$ cat src/rtl/vga_mix_pkg.sv
// Shared types and width helpers for the VGA layer mixer and its fade controller.
package vga_mix_pkg;

    typedef enum logic [1:0] {
        IDLE     = 2'd0,
        FADE_OUT = 2'd1,
        BLACK    = 2'd2,
        FADE_IN  = 2'd3
    } fade_state_t;

    typedef struct packed {
        logic [10:0] hcount;
        logic [10:0] vcount;
        logic        hsync;
        logic        vsync;
        logic        hblnk;
        logic        vblnk;
    } vga_timing_t;

    function automatic int pix_w(input int color_w);
        return 3 * color_w;
    endfunction

    // One extra bit so the level can hold FADE_STEPS itself (full brightness).
    function automatic int level_w(input int fade_steps);
        return $clog2(fade_steps) + 1;
    endfunction

endpackage

$ cat src/rtl/vga_fade_ctl.sv
// Frame-synchronous fade FSM: level steps once every FRAMES_PER_STEP vsync rising edges.
// Level and state update on the step edge; fade_busy/fade_black are registered decodes one cycle behind the state.
module vga_fade_ctl
    import vga_mix_pkg::*;
#(
    parameter int FADE_STEPS      = 16,
    parameter int FRAMES_PER_STEP = 2,
    parameter int LEVEL_W         = $clog2(FADE_STEPS) + 1
) (
    input  logic               clk,
    input  logic               rst,
    input  logic               vsync_in,
    input  logic               fade_out_req,
    input  logic               fade_in_req,
    output logic [LEVEL_W-1:0] level,
    output logic               fade_busy,
    output logic               fade_black
);

    localparam logic [LEVEL_W-1:0] LVL_FULL = LEVEL_W'(FADE_STEPS);
    localparam logic [LEVEL_W-1:0] LVL_PRE  = LEVEL_W'(FADE_STEPS - 1);
    localparam logic [LEVEL_W-1:0] LVL_ONE  = LEVEL_W'(1);
    localparam logic [3:0]         FRM_LAST = 4'(FRAMES_PER_STEP - 1);

    fade_state_t        state_q, state_d;
    logic [LEVEL_W-1:0] level_q, level_d;
    logic [3:0]         frm_q, frm_d;
    logic               vs_q;
    logic               busy_q, black_q;

    logic tick, step, out_only, in_only;

    assign tick     = vsync_in & ~vs_q;
    assign step     = tick && (frm_q == FRM_LAST);
    assign out_only = fade_out_req & ~fade_in_req;
    assign in_only  = fade_in_req & ~fade_out_req;

    always_comb begin
        state_d = state_q;
        level_d = level_q;
        frm_d   = frm_q;
        // The frame counter only runs while fading, so every fade starts from a fresh count.
        if (tick) begin
            frm_d = step ? 4'd0 : frm_q + 4'd1;
        end
        case (state_q)
            IDLE: begin
                frm_d = 4'd0;
                if (out_only) state_d = FADE_OUT;
            end
            BLACK: begin
                frm_d = 4'd0;
                if (in_only) state_d = FADE_IN;
            end
            FADE_OUT: begin
                if (in_only) begin
                    state_d = FADE_IN;
                end else if (level_q == '0) begin
                    state_d = BLACK;
                end else if (step) begin
                    level_d = level_q - LVL_ONE;
                    if (level_q == LVL_ONE) state_d = BLACK;
                end
            end
            FADE_IN: begin
                if (out_only) begin
                    state_d = FADE_OUT;
                end else if (level_q == LVL_FULL) begin
                    state_d = IDLE;
                end else if (step) begin
                    level_d = level_q + LVL_ONE;
                    if (level_q == LVL_PRE) state_d = IDLE;
                end
            end
            default: state_d = IDLE;
        endcase
    end

    always_ff @(posedge clk or negedge rst) begin
        if (!rst) begin
            state_q <= IDLE;
            level_q <= LVL_FULL;
            frm_q   <= 4'd0;
            vs_q    <= 1'b0;
            busy_q  <= 1'b0;
            black_q <= 1'b0;
        end else begin
            state_q <= state_d;
            level_q <= level_d;
            frm_q   <= frm_d;
            vs_q    <= vsync_in;
            busy_q  <= (state_q == FADE_OUT) || (state_q == FADE_IN);
            black_q <= (state_q == BLACK);
        end
    end

    assign level      = level_q;
    assign fade_busy  = busy_q;
    assign fade_black = black_q;

endmodule

$ cat src/rtl/vga_layer_mixer.sv
// Priority layer compositor with colour-key transparency, per-layer enable and frame-synchronous fade.
// Two-cycle latency on pixel and timing outputs; free-running pixel stream with no backpressure.
module vga_layer_mixer
    import vga_mix_pkg::*;
#(
    parameter int                   NUM_LAYERS      = 4,
    parameter int                   COLOR_W         = 4,
    parameter logic [3*COLOR_W-1:0] KEY_COLOR       = '0,
    parameter int                   FADE_STEPS      = 16,
    parameter int                   FRAMES_PER_STEP = 2
) (
    input  logic                                  clk,
    input  logic                                  rst,
    input  logic [10:0]                           hcount_in,
    input  logic [10:0]                           vcount_in,
    input  logic                                  hsync_in,
    input  logic                                  vsync_in,
    input  logic                                  hblnk_in,
    input  logic                                  vblnk_in,
    input  logic [NUM_LAYERS-1:0][3*COLOR_W-1:0]  layer_rgb,
    input  logic [NUM_LAYERS-1:0]                 layer_en,
    input  logic                                  fade_out_req,
    input  logic                                  fade_in_req,
    output logic [10:0]                           hcount_out,
    output logic [10:0]                           vcount_out,
    output logic                                  hsync_out,
    output logic                                  vsync_out,
    output logic                                  hblnk_out,
    output logic                                  vblnk_out,
    output logic [3*COLOR_W-1:0]                  rgb_out,
    output logic                                  fade_busy,
    output logic                                  fade_black
);

    localparam int PIX_W   = pix_w(COLOR_W);
    localparam int LEVEL_W = level_w(FADE_STEPS);
    localparam int FADE_SH = LEVEL_W - 1;
    localparam int PROD_W  = COLOR_W + LEVEL_W;

    if (NUM_LAYERS < 2 || NUM_LAYERS > 8) begin : g_bad_layers
        $error("vga_layer_mixer: NUM_LAYERS must be 2..8");
    end
    if (FADE_STEPS < 2 || FADE_STEPS > 64 || (FADE_STEPS & (FADE_STEPS - 1)) != 0) begin : g_bad_steps
        $error("vga_layer_mixer: FADE_STEPS must be a power of two in 2..64");
    end
    if (FRAMES_PER_STEP < 1 || FRAMES_PER_STEP > 15) begin : g_bad_frames
        $error("vga_layer_mixer: FRAMES_PER_STEP must be 1..15");
    end

    vga_timing_t        tim_in, tim1_q, tim2_q;
    logic [PIX_W-1:0]   sel_pix, pix1_q, faded, rgb_q;
    logic [LEVEL_W-1:0] level;
    logic [PROD_W-1:0]  prod;

    assign tim_in = '{hcount: hcount_in, vcount: vcount_in, hsync: hsync_in,
                      vsync: vsync_in, hblnk: hblnk_in, vblnk: vblnk_in};

    vga_fade_ctl #(
        .FADE_STEPS      (FADE_STEPS),
        .FRAMES_PER_STEP (FRAMES_PER_STEP),
        .LEVEL_W         (LEVEL_W)
    ) u_fade_ctl (
        .clk          (clk),
        .rst          (rst),
        .vsync_in     (vsync_in),
        .fade_out_req (fade_out_req),
        .fade_in_req  (fade_in_req),
        .level        (level),
        .fade_busy    (fade_busy),
        .fade_black   (fade_black)
    );

    // Scan from lowest priority upward so the lowest visible index overwrites the rest.
    always_comb begin
        sel_pix = KEY_COLOR;
        for (int i = NUM_LAYERS - 1; i >= 0; i--) begin
            if (layer_en[i] && (layer_rgb[i] != KEY_COLOR)) sel_pix = layer_rgb[i];
        end
    end

    always_comb begin
        faded = '0;
        prod  = '0;
        for (int c = 0; c < 3; c++) begin
            prod = PROD_W'(pix1_q[c*COLOR_W +: COLOR_W]) * PROD_W'(level);
            faded[c*COLOR_W +: COLOR_W] = COLOR_W'(prod >> FADE_SH);
        end
    end

    always_ff @(posedge clk or negedge rst) begin
        if (!rst) begin
            tim1_q <= '0;
            tim2_q <= '0;
            pix1_q <= '0;
            rgb_q  <= '0;
        end else begin
            tim1_q <= tim_in;
            pix1_q <= sel_pix;
            tim2_q <= tim1_q;
            rgb_q  <= (tim1_q.hblnk || tim1_q.vblnk) ? '0 : faded;
        end
    end

    assign hcount_out = tim2_q.hcount;
    assign vcount_out = tim2_q.vcount;
    assign hsync_out  = tim2_q.hsync;
    assign vsync_out  = tim2_q.vsync;
    assign hblnk_out  = tim2_q.hblnk;
    assign vblnk_out  = tim2_q.vblnk;
    assign rgb_out    = rgb_q;

endmodule

$ cat config.mk
export PLATFORM = ihp-sg13g2
export DESIGN_NAME = vga_layer_mixer
export DESIGN_NICKNAME = d
export VERILOG_FILES = /design/src/rtl/vga_mix_pkg.sv /design/src/rtl/vga_fade_ctl.sv /design/src/rtl/vga_layer_mixer.sv
export SDC_FILE = /design/constraint.sdc
export NUM_CORES = 1
export LEC_CHECK = 0
export BUFFER_PORTS_ARGS = -buffer_cell sg13g2_buf_2
export CAP_MARGIN = 20
export CORE_MARGIN = 25
export CORE_UTILIZATION = 50
export DETAILED_ROUTE_END_ITERATION = 10
export GPL_ROUTABILITY_DRIVEN = 0
export MAX_ROUTING_LAYER = Metal4
export PLACE_DENSITY_LB_ADDON = 0.15
export SLEW_MARGIN = 5
export SYNTH_ARGS = -nofsm -noshare
export SYNTH_HDL_FRONTEND = slang
export SYNTH_SLANG_ARGS = --single-unit
$ cat constraint.sdc
create_clock -name clk -period 2.8 [get_ports clk]
set_clock_uncertainty 0.05 [all_clocks]
set_input_delay 0.14 -clock clk [delete_from_list [all_inputs] [get_ports clk]]
set_output_delay 0.14 -clock clk [all_outputs]
set_load 0.01 [all_outputs]
==> results of run 1 <==
-- through the flow --
| stage | cell area (um^2) | setup WS (ps) | util (%) | hold slack [ps] |
|---|---|---|---|---|
| detailed placement | 10600 | 746 | 56.4 | 134 |
| floorplan | 9690 | 1210 | - | 122 |
| CTS | 12100 | 747 | 63.9 | 1.08 |
| global placement | 10600 | 857 | 56.4 | 134 |
| finish | 12100 | 731 | 63.9 | 13.1 |
| global route | 12100 | 532 | 63.9 | 27.7 |
-- synthesized netlist by cell type, drive strengths merged --
cell     n  share of area [%]
a21o    13                1.7
a21oi   27                2.5
a221oi  14                2.1
a22oi   27                3.0
and2    26                2.4
and3     4               0.52
buf     42                5.3
dfrbpq  89                 45
inv     14               0.79
mux2    23                4.3
nand2   67                5.1
nand2b  12                1.1
nand3   25                2.3
nand3b  15                2.0
nand4   16                1.8
nor2    48                3.6
nor2b   17                1.6
nor3    10               0.94
nor4    13                1.6
o21ai   40                3.7
or2     11                1.0
or3      3               0.39
or4      3               0.45
xnor2   31                4.6
xor2    13                1.9
-- worst max-delay path by stage --
| stage | startpoint | to |
|---|---|---|
| after floorplan | u_fade_ctl.level[2] | rgb_out[6] |
| after global placement | pix1_q[2] | rgb_out[2] |
| after detailed placement | u_fade_ctl.level[2] | rgb_out[10] |
| after CTS | u_fade_ctl.level[2] | rgb_out[10] |
| after global routing | u_fade_ctl.level[1] | rgb_out[2] |
| final | u_fade_ctl.level[2] | rgb_out[10] |
-- kinds of logic (layout without fill, tap and decap cells) --
kind of cell           after synthesis  in the layout
multiplexers                        23             23
buffers and inverters               56            249
AND/OR/NAND/NOR                    270            270
flip-flops                          89             89
AO/OA/AOI/OAI                      121            121
XOR/XNOR                            44             44
-- cell type report --
cell class | instances | area [um^2]
flip-flops and latches | 89 | 4360
clock buffers | 17 | 749
multi-input cells | 458 | 4740
inverters | 14 | 76.2
fillers | 932 | 6820
repair buffers | 211 | 2100
clock inverters | 7 | 38.1
-- sequential cells by signal, indices dropped and copies added, names as in the netlist --
register,count
pix1_q,12
hblnk_out,1
vblnk_out,1
u_fade_ctl.vs_q,1
u_fade_ctl.fade_black,1
hsync_out,1
vcount_out,11
u_fade_ctl.level,5
vsync_out,1
u_fade_ctl.frm_q,4
u_fade_ctl.state_q,2
u_fade_ctl.fade_busy,1
hcount_out,11
rgb_out,12
tim1_q,25
-- what timing repair did --
action / 4_1_cts / 5_1_grt
hold endpoints to repair: 37 / 0
gates resized for setup: 0 / 0
setup endpoints to repair: 0 / 0
hold buffers: 38 / 0
-- where the power goes --
part	switching [W]	internal (W)
Sequential	0.0000694	0.00190
Combinational	0.000853	0.000638
Clock	0.000382	0.000861
Total	0.00130	0.00340
-- routing by layer --
layer / track usage, % / vias up / part of all wire (%)
Metal1: - / 2562 / -
Metal2: 18.9 / 2246 / 52
Metal3: 11.8 / 149 / 45
Metal4: 0.0495 / 0 / 3.2
Metal5: - / - / 0
-- worst register-to-register path, stage by stage, from the launching register on --
cell,delay [ps]
dfrbpq_1,230
buf_1,180
buf_1,180
buf_1,150
nand2_1,170
a21oi_1,130
o21ai_1,110
nor3_1,260
nand2_1,130
a221oi_1,190
or3_1,140
a21oi_1,50
==> flow_summary.yaml, run 1 <==
clock_tree:
  clock_path_buffers: 2
  htree_levels: 4
  cts_setup_buffers: 0
  clock_sinks: 89
  clk_latency_ps: 300
  cts_tree: "done"
  clkTransAtPathRegs_ps: 30
  numCtsBuffers: 17
  cts-root-buf: "buf_8"
cells_and_area:
  stdcell_count: 796
  layout-drive-gt1-share_pct: 17.8
  num-nets-final: 873
  final_common_cell: "buf_2"
  most-common-layout-cells: "buf_2 (121), dfrbpq_1 (89), nand2_1 (66)"
  antennaDiodeCount: 0
  areaGrowthSynthToFinish_pct: 24.5
setup_path:
  r2r_setup_slack_ps: 730
  cp.required_ps: 2920
  crit_cells: 11
  cp.buffers_inverters: 3
  crit_arrival_ps: 2190
  regToRegEndpoint: "rgb_out[10]"
  rr_startpoint: "u_fade_ctl.level[2]"
  crit_path_cell_trace: "buf_1, buf_1, buf_1, nand2_1, a21oi_1, o21ai_1, nor3_1, nand2_1, a221oi_1, or3_1, a21oi_1"
  crit_path_start_kind: "register"
  critical_path_class: "register to register"
  crit_slowest_cell: "nor3_1"
  ff2ff_path_depth: 11
  cp_top_family: "simple AND/OR/NAND/NOR gates"
  cp_max_fo: 7
  cp-end-kind: "register"
  cpMostUsedCell: "buf_1"
  slowest_delay_ps: 260
sta:
  slew_headroom_pct: 83.9
  finalHoldViolCount: 0
  setup_viol: 0
  worst_pin_slew_ps: 404
  fanout_violations: 1
  finalCritPeriodShare_pct: 73.9
  fmaxAchievable_mhz: 483
  period_minus_slack_ps: 2070
  setup_tns_ps: 0
  rsz0062_at_grt: "no"
  final_max_slew_viol_count: 0
grt:
  grt_antenna_before_repair: 0
  grt_first_pass_wirelength_um: 31900
  grt-ovfl-total: 0
  grt_max_degree: 17
  gr-usage-all-layers_pct: 10.4
  first_global_vias: 4963
synthesis:
  ys_seq_area_share_pct: 45.0
  synth-seq-cells: 89
  synth-compound-area-share_pct: 13.1
  yosys.area_share.simple_pct: 24.9
  ys_types: 32
  avgSynthCellArea_um2: 16.1
  synth_comb_area_leader: "simple AND/OR/NAND/NOR gates"
  syn_nets: 685
  synth_warnings: 1
  synth_area_um2: 9690
  muxShareOfSynthArea_pct: 4.33
  syn-instance-count: 603
  synth_xor_area_share_pct: 6.59
pwr:
  p_leak_nw: 518
  total_power_w: 0.00470
  peakVddDrop_mv: 5.23
  p_per_area_nw_per_um2: 390
floorplan:
  die-area_um2: 35800
  core_area_um2: 18900
  die_y_um: 189
  initial_core_util_pct: 51.3
  rows: 36
  n_tap_cell: 0
  die_w_um: 189
  io_pins: 122
route:
  routed_wl_um: 20100
  drt_iter0_markers: 461
  wl_metal4_um: 637
  ant_nets: 0
  wl_per_cell_um: 25.2
  drc: 0
  vias_per_cell: 6.23
  metal2_length_um: 10400
  dr.pass1.iters: 5
  vias: 4957
  metal3_wirelength_um: 9050
job:
  maxCapViolations: 0
placement:
  port_buffers: 121
  dp_hpwl_um: 15700
  placed_cells: 734
hold_path:
  holdPathStages: 2
  hold_class: "input port to register"
  min_from: "layer_rgb[5]"
  whs_endpoint: "pix1_q[5]"
outcome:
  outcome: "finished, violations left"
  violations: "fanout limit"
Power figures use the tool's default switching activity.
==> inputs of run 2 (changes only) <==
Clock period 2.8 ns to 1.9 ns, I/O delays scaled along.
==> flow_summary.yaml, run 2 (synthesis gave the netlist of run 1 again) <==
placement:
  dp_hpwl_um: 16100
  placed_cells: 763
  post_dp_cell_area_um2: 10900
  port_buffers: 121
hold_path:
  min_from: "layer_rgb[23]"
  hold_class: "input port to register"
  holdPathStages: 4
  whs_endpoint: "pix1_q[11]"
floorplan:
  die_w_um: 189
  io_pins: 122
  rows: 36
  die_y_um: 189
  core_area_um2: 18900
  initial_core_util_pct: 51.3
  die-area_um2: 35800
  n_tap_cell: 0
grt:
  grt_antenna_before_repair: 0
  first_global_vias: 5037
  grt_first_pass_wirelength_um: 32000
  grt_max_degree: 17
  grt-ovfl-total: 0
  gr-usage-all-layers_pct: 10.5
setup_path:
  crit_path_start_kind: "register"
  rr_startpoint: "u_fade_ctl.level[2]"
  ff2ff_path_depth: 10
  crit_arrival_ps: 1940
  cp-end-kind: "register"
  regToRegEndpoint: "rgb_out[2]"
  cp_max_fo: 7
  r2r_setup_slack_ps: 90
  cp.required_ps: 2030
  critical_path_class: "register to register"
outcome:
  outcome: "finished, violations left"
  violations: "fanout limit"
sta:
  setup_viol: 0
  finalHoldViolCount: 0
  fmaxAchievable_mhz: 551
  worst_pin_slew_ps: 352
  period_minus_slack_ps: 1810
  fanout_violations: 1
  finalCritPeriodShare_pct: 95.4
  slew_headroom_pct: 86.0
  final_max_slew_viol_count: 0
clock_tree:
  htree_levels: 4
  clock_sinks: 89
  cts-root-buf: "buf_8"
  numCtsBuffers: 17
  clock_path_buffers: 2
  clkTransAtPathRegs_ps: 30
  cts_tree: "done"
  clk_latency_ps: 290
cells_and_area:
  areaGrowthSynthToFinish_pct: 28.4
  fin_area_um2: 12400
  final_common_cell: "buf_2"
  layout-drive-gt1-share_pct: 19.1
  stdcell_count: 834
  most-common-layout-cells: "buf_2 (129), dfrbpq_1 (85), buf_1 (75)"
  regMostFlops: "tim1_q"
  num-nets-final: 911
  antennaDiodeCount: 0
  largest_register_ffs: 25
job:
  maxCapViolations: 0
route:
  vias_per_cell: 6.08
  vias: 5068
  routed_wl_um: 20500
  dr.pass1.iters: 5
  wl_per_cell_um: 24.5
  drc: 0
  ant_nets: 0
  drt_iter0_markers: 378
pwr:
  total_power_w: 0.00710
  p_leak_nw: 498
  peakVddDrop_mv: 10.4
  p_per_area_nw_per_um2: 571
-- run 2: power by group --
| group | total (W) | internal, W | switching (W) |
|---|---|---|---|
| Clock | 0.00183 | 0.00127 | 0.000558 |
| Combinational | 0.00234 | 0.00107 | 0.00127 |
| Sequential | 0.00293 | 0.00280 | 0.000124 |
-- run 2: area by class of cell --
class	count	area, um^2
fillers	913	6440
multi-input cells	458	4740
flip-flops and latches	89	4370
repair buffers	249	2470
clock buffers	17	749
inverters	14	76.2
clock inverters	7	38.1
-- run 2: metrics by stage --
| stage | utilization [%] | setup slack (ps) | hold WS [ps] | TNS, ps |
|---|---|---|---|---|
| floorplan | - | 306 | 77.2 | 0 |
| finish | 65.9 | 86.5 | 48.4 | 0 |
| global route | 65.9 | -13.7 | 44.3 | -15.3 |
| CTS | 65.5 | 85.0 | 28.0 | 0 |
| detailed placement | 57.8 | 87.2 | 134 | 0 |
| global placement | 57.8 | 121 | 134 | 0 |
-- run 2: critical path: stages (launching register included) --
cell and delay, ps:
dfrbpq_2 220, buf_4 120, a21o_1 120, nand4_1 140
a221oi_1 200, nor4_2 80, buf_2 110, a221oi_1 220
nor3_1 80, a221oi_1 170, mux2_1 190
-- run 2: how the worst max path moves through the flow --
stage	start	to	slack, ps	depth (start not counted)
global placement	u_fade_ctl.level[2]	rgb_out[2]	120	9
finish	u_fade_ctl.level[2]	rgb_out[2]	90	10
floorplan	u_fade_ctl.level[2]	rgb_out[6]	310	8
detailed placement	u_fade_ctl.level[2]	rgb_out[2]	90	9
global route	u_fade_ctl.level[1]	rgb_out[2]	-10	11
CTS	u_fade_ctl.level[2]	rgb_out[2]	90	9
-- run 2: metal layers --
layer	track usage, %	wire (um)
Metal5	-	0
Metal4	0.111	783
Metal2	19.0	10700
Metal3	11.9	8960
-- run 2: repair_timing --
action                                  4_1_cts  5_1_grt
endpoints found under the setup margin        0        5
hold buffers                                 40        0
gates resized for setup                       0        9
endpoints found under the hold margin        40        0
setup buffers                                 0        7
==> inputs of run 3 (changes only) <==
Settings changed: ABC_AREA set to 1, CORE_UTILIZATION 50 to 49.
==> flow_summary.yaml, run 3 <==
outcome:
  outcome: "finished, violations left"
  violations: "fanout limit"
placement:
  pre_cts_slack_ps: 238
  dp_hpwl_um: 13100
  port_buffers: 121
synthesis:
  ys_types: 29
  synth_most_common_cell: "nand2_1"
  synth_top_area_share_pct: 51.3
  synth_area_leader_cell: "dfrbpq_1"
  synth-seq-cells: 89
  syn_nets: 635
  yosys-top-cells-count: "nand2_1 (115), dfrbpq_1 (89), inv_1 (58), nor2_1 (50), nand3_1 (46)"
  ys.flop_type: "dfrbpq_1"
  avgSynthCellArea_um2: 15.4
  syn-instance-count: 553
  ys_seq_area_share_pct: 51.3
  synth_area_um2: 8490
  synth_warnings: 1
  synth_area_leaders: "dfrbpq_1 (51%), nand2_1 (9.8%), nand3_1 (4.9%), xnor2_1 (4.6%), nor2_1 (4.3%)"
grt:
  grt_first_pass_wirelength_um: 26700
  first_global_vias: 4358
  grt_antenna_before_repair: 0
  gr-usage-all-layers_pct: 9.52
  grt-ovfl-total: 0
  grt_max_degree: 17
route:
  vias: 4182
  vias_per_cell: 5.49
  drt_iter0_markers: 235
  dr.pass1.iters: 4
  ant_nets: 0
  drc: 0
  wl_per_cell_um: 21.8
  routed_wl_um: 16600
clock_tree:
  ctsResizeCount: 0
  cts_tree: "done"
  clk_latency_ps: 330
  clock_sinks: 89
  clock_path_buffers: 2
  numCtsBuffers: 17
  cts-root-buf: "buf_4"
  clkTransAtPathRegs_ps: 40
  htree_levels: 4
setup_path:
  critPathLaunch: "u_fade_ctl.level[1]"
  crit_path_cell_trace: "buf_1, nand2_1, nand2_1, nand2_1, nand2_1, nand3_1, nand3_1, nand3_1, o21ai_1, nand2_2, nand3_1, nand2_1, nand2b_1, nor2b_1"
  critical_path_class: "register to register"
  cpMostUsedCell: "nand2_1"
  cp-end-kind: "register"
  regToRegEndpoint: "rgb_out[3]"
  cp.required_ps: 2060
  cp_max_fo: 8
  crit_path_start_kind: "register"
  crit_arrival_ps: 1860
  crit_slowest_cell: "dfrbpq_1"
  rr_startpoint: "u_fade_ctl.level[1]"
  slowest_delay_ps: 280
  ff2ff_path_depth: 14
  r2r_setup_slack_ps: 210
  cp-endpoint: "rgb_out[3]"
job:
  maxCapViolations: 0
cells_and_area:
  num-nets-final: 839
  largest_register_ffs: 25
  layout-drive-gt1-share_pct: 21.0
  areaGrowthSynthToFinish_pct: 27.4
  final_common_cell: "buf_2"
  antennaDiodeCount: 0
  most-common-layout-cells: "buf_2 (121), nand2_1 (115), dfrbpq_1 (89)"
  nFillCells: 854
  regMostFlops: "tim1_q"
pwr:
  p_per_area_nw_per_um2: 527
  total_power_w: 0.00570
  peakVddDrop_mv: 7.31
  p_leak_nw: 452
sta:
  holdWs_ps: 14.4
  finalCritPeriodShare_pct: 89.1
  fanout_violations: 1
  final_max_slew_viol_count: 0
  rsz0062_at_grt: "no"
  setup_tns_ps: 0
  setup_viol: 0
  finalHoldViolCount: 0
  period_minus_slack_ps: 1690
  worst_pin_slew_ps: 230
  timing.final.ws_setup_ps: 208
  fmaxAchievable_mhz: 591
  slew_headroom_pct: 90.8
floorplan:
  die_y_um: 182
  core_area_um2: 16800
  io_pins: 122
  die-area_um2: 33000
  initial_core_util_pct: 50.4
  rows: 34
  n_tap_cell: 0
  die_w_um: 182
hold_path:
  hold_class: "input port to register"
  holdPathStages: 4
-- run 3: cell types whose count changed after synthesis, moves of 12 or more --
cell / delta
nand2_1: +49
nand4_1: -16
nand2_2: +17
o21ai_1: -21
and2_1: -23
nand3_1: +21
a22oi_1: -20
nand3b_1: -12
inv_1: +44
mux2_1: -17
-- run 3: cell families (layout without fill, tap and decap cells) --
logic type                count (synthesis)  count (layout)  synth area share (%)
muxes                                     5               5                  1.07
AOI/OAI and AO/OA                        70              70                  8.22
DFF                                      89              89                  51.3
buffers and inverters                    75             284                  6.39
and+or+nand+nor                         281             281                  27.3
xor gates and xnor gates                 33              33                  5.64
-- run 3: how the worst min path moves through the flow --
stage                     slack [ps]            end     startpoint
after floorplan                   80      tim1_q[0]       vblnk_in
after global placement           130  hcount_out[6]     tim1_q[21]
after detailed placement         130  hcount_out[6]     tim1_q[21]
after CTS                          4      pix1_q[4]  layer_rgb[16]
after global routing               3      pix1_q[3]  layer_rgb[15]
final                             10      pix1_q[3]  layer_rgb[15]
-- run 3: final cells by class --
type                    count  area [um^2]  share of cell area (%)
inverters                  60          330                    3.05
repair buffers            200         2110                    19.5
clock buffers              17          392                    3.62
multi-input cells         389         3590                    33.2
clock inverters             7         38.1                   0.352
flip-flops and latches     89         4360                    40.3
-- run 3: metal layers --
metal | wire, um | track usage [%] | vias up
Metal2 | 8520 | 16.8 | 1820
Metal3 | 7680 | 11.3 | 89
Metal4 | 436 | 0 | 0
Metal5 | 0 | - | -
Metal1 | - | - | 2273
-- run 3: power by group --
group / switching (W) / internal [W]
Combinational: 0.000949 / 0.000722
Clock: 0.000473 / 0.000646
Sequential: 0.000119 / 0.00279
-- run 3: timing repair --
item                      CTS  global route
hold buffers               47             1
setup buffers               0             0
hold endpoints to repair   40             1
-- run 3: stage by stage --
| stage | area [um^2] | utilization, % | std cells |
|---|---|---|---|
| 2_1_floorplan | 8490 | - | 553 |
| 3_3_place_gp | 9600 | 57.0 | 690 |
| 3_5_place_dp | 9600 | 57.0 | 690 |
| 4_1_cts | 10800 | 64.1 | 761 |
| 5_1_grt | 10800 | 64.2 | 762 |
| 6_report | 10800 | 64.2 | 762 |
-- run 3: worst max-delay path, delay by kind of cell, from the launching register on --
kind	cells	cell delay (ps)
flip-flops	1	280
AO/OA/AOI/OAI	1	170
AND/OR/NAND/NOR	12	910
buffers and inverters	1	170
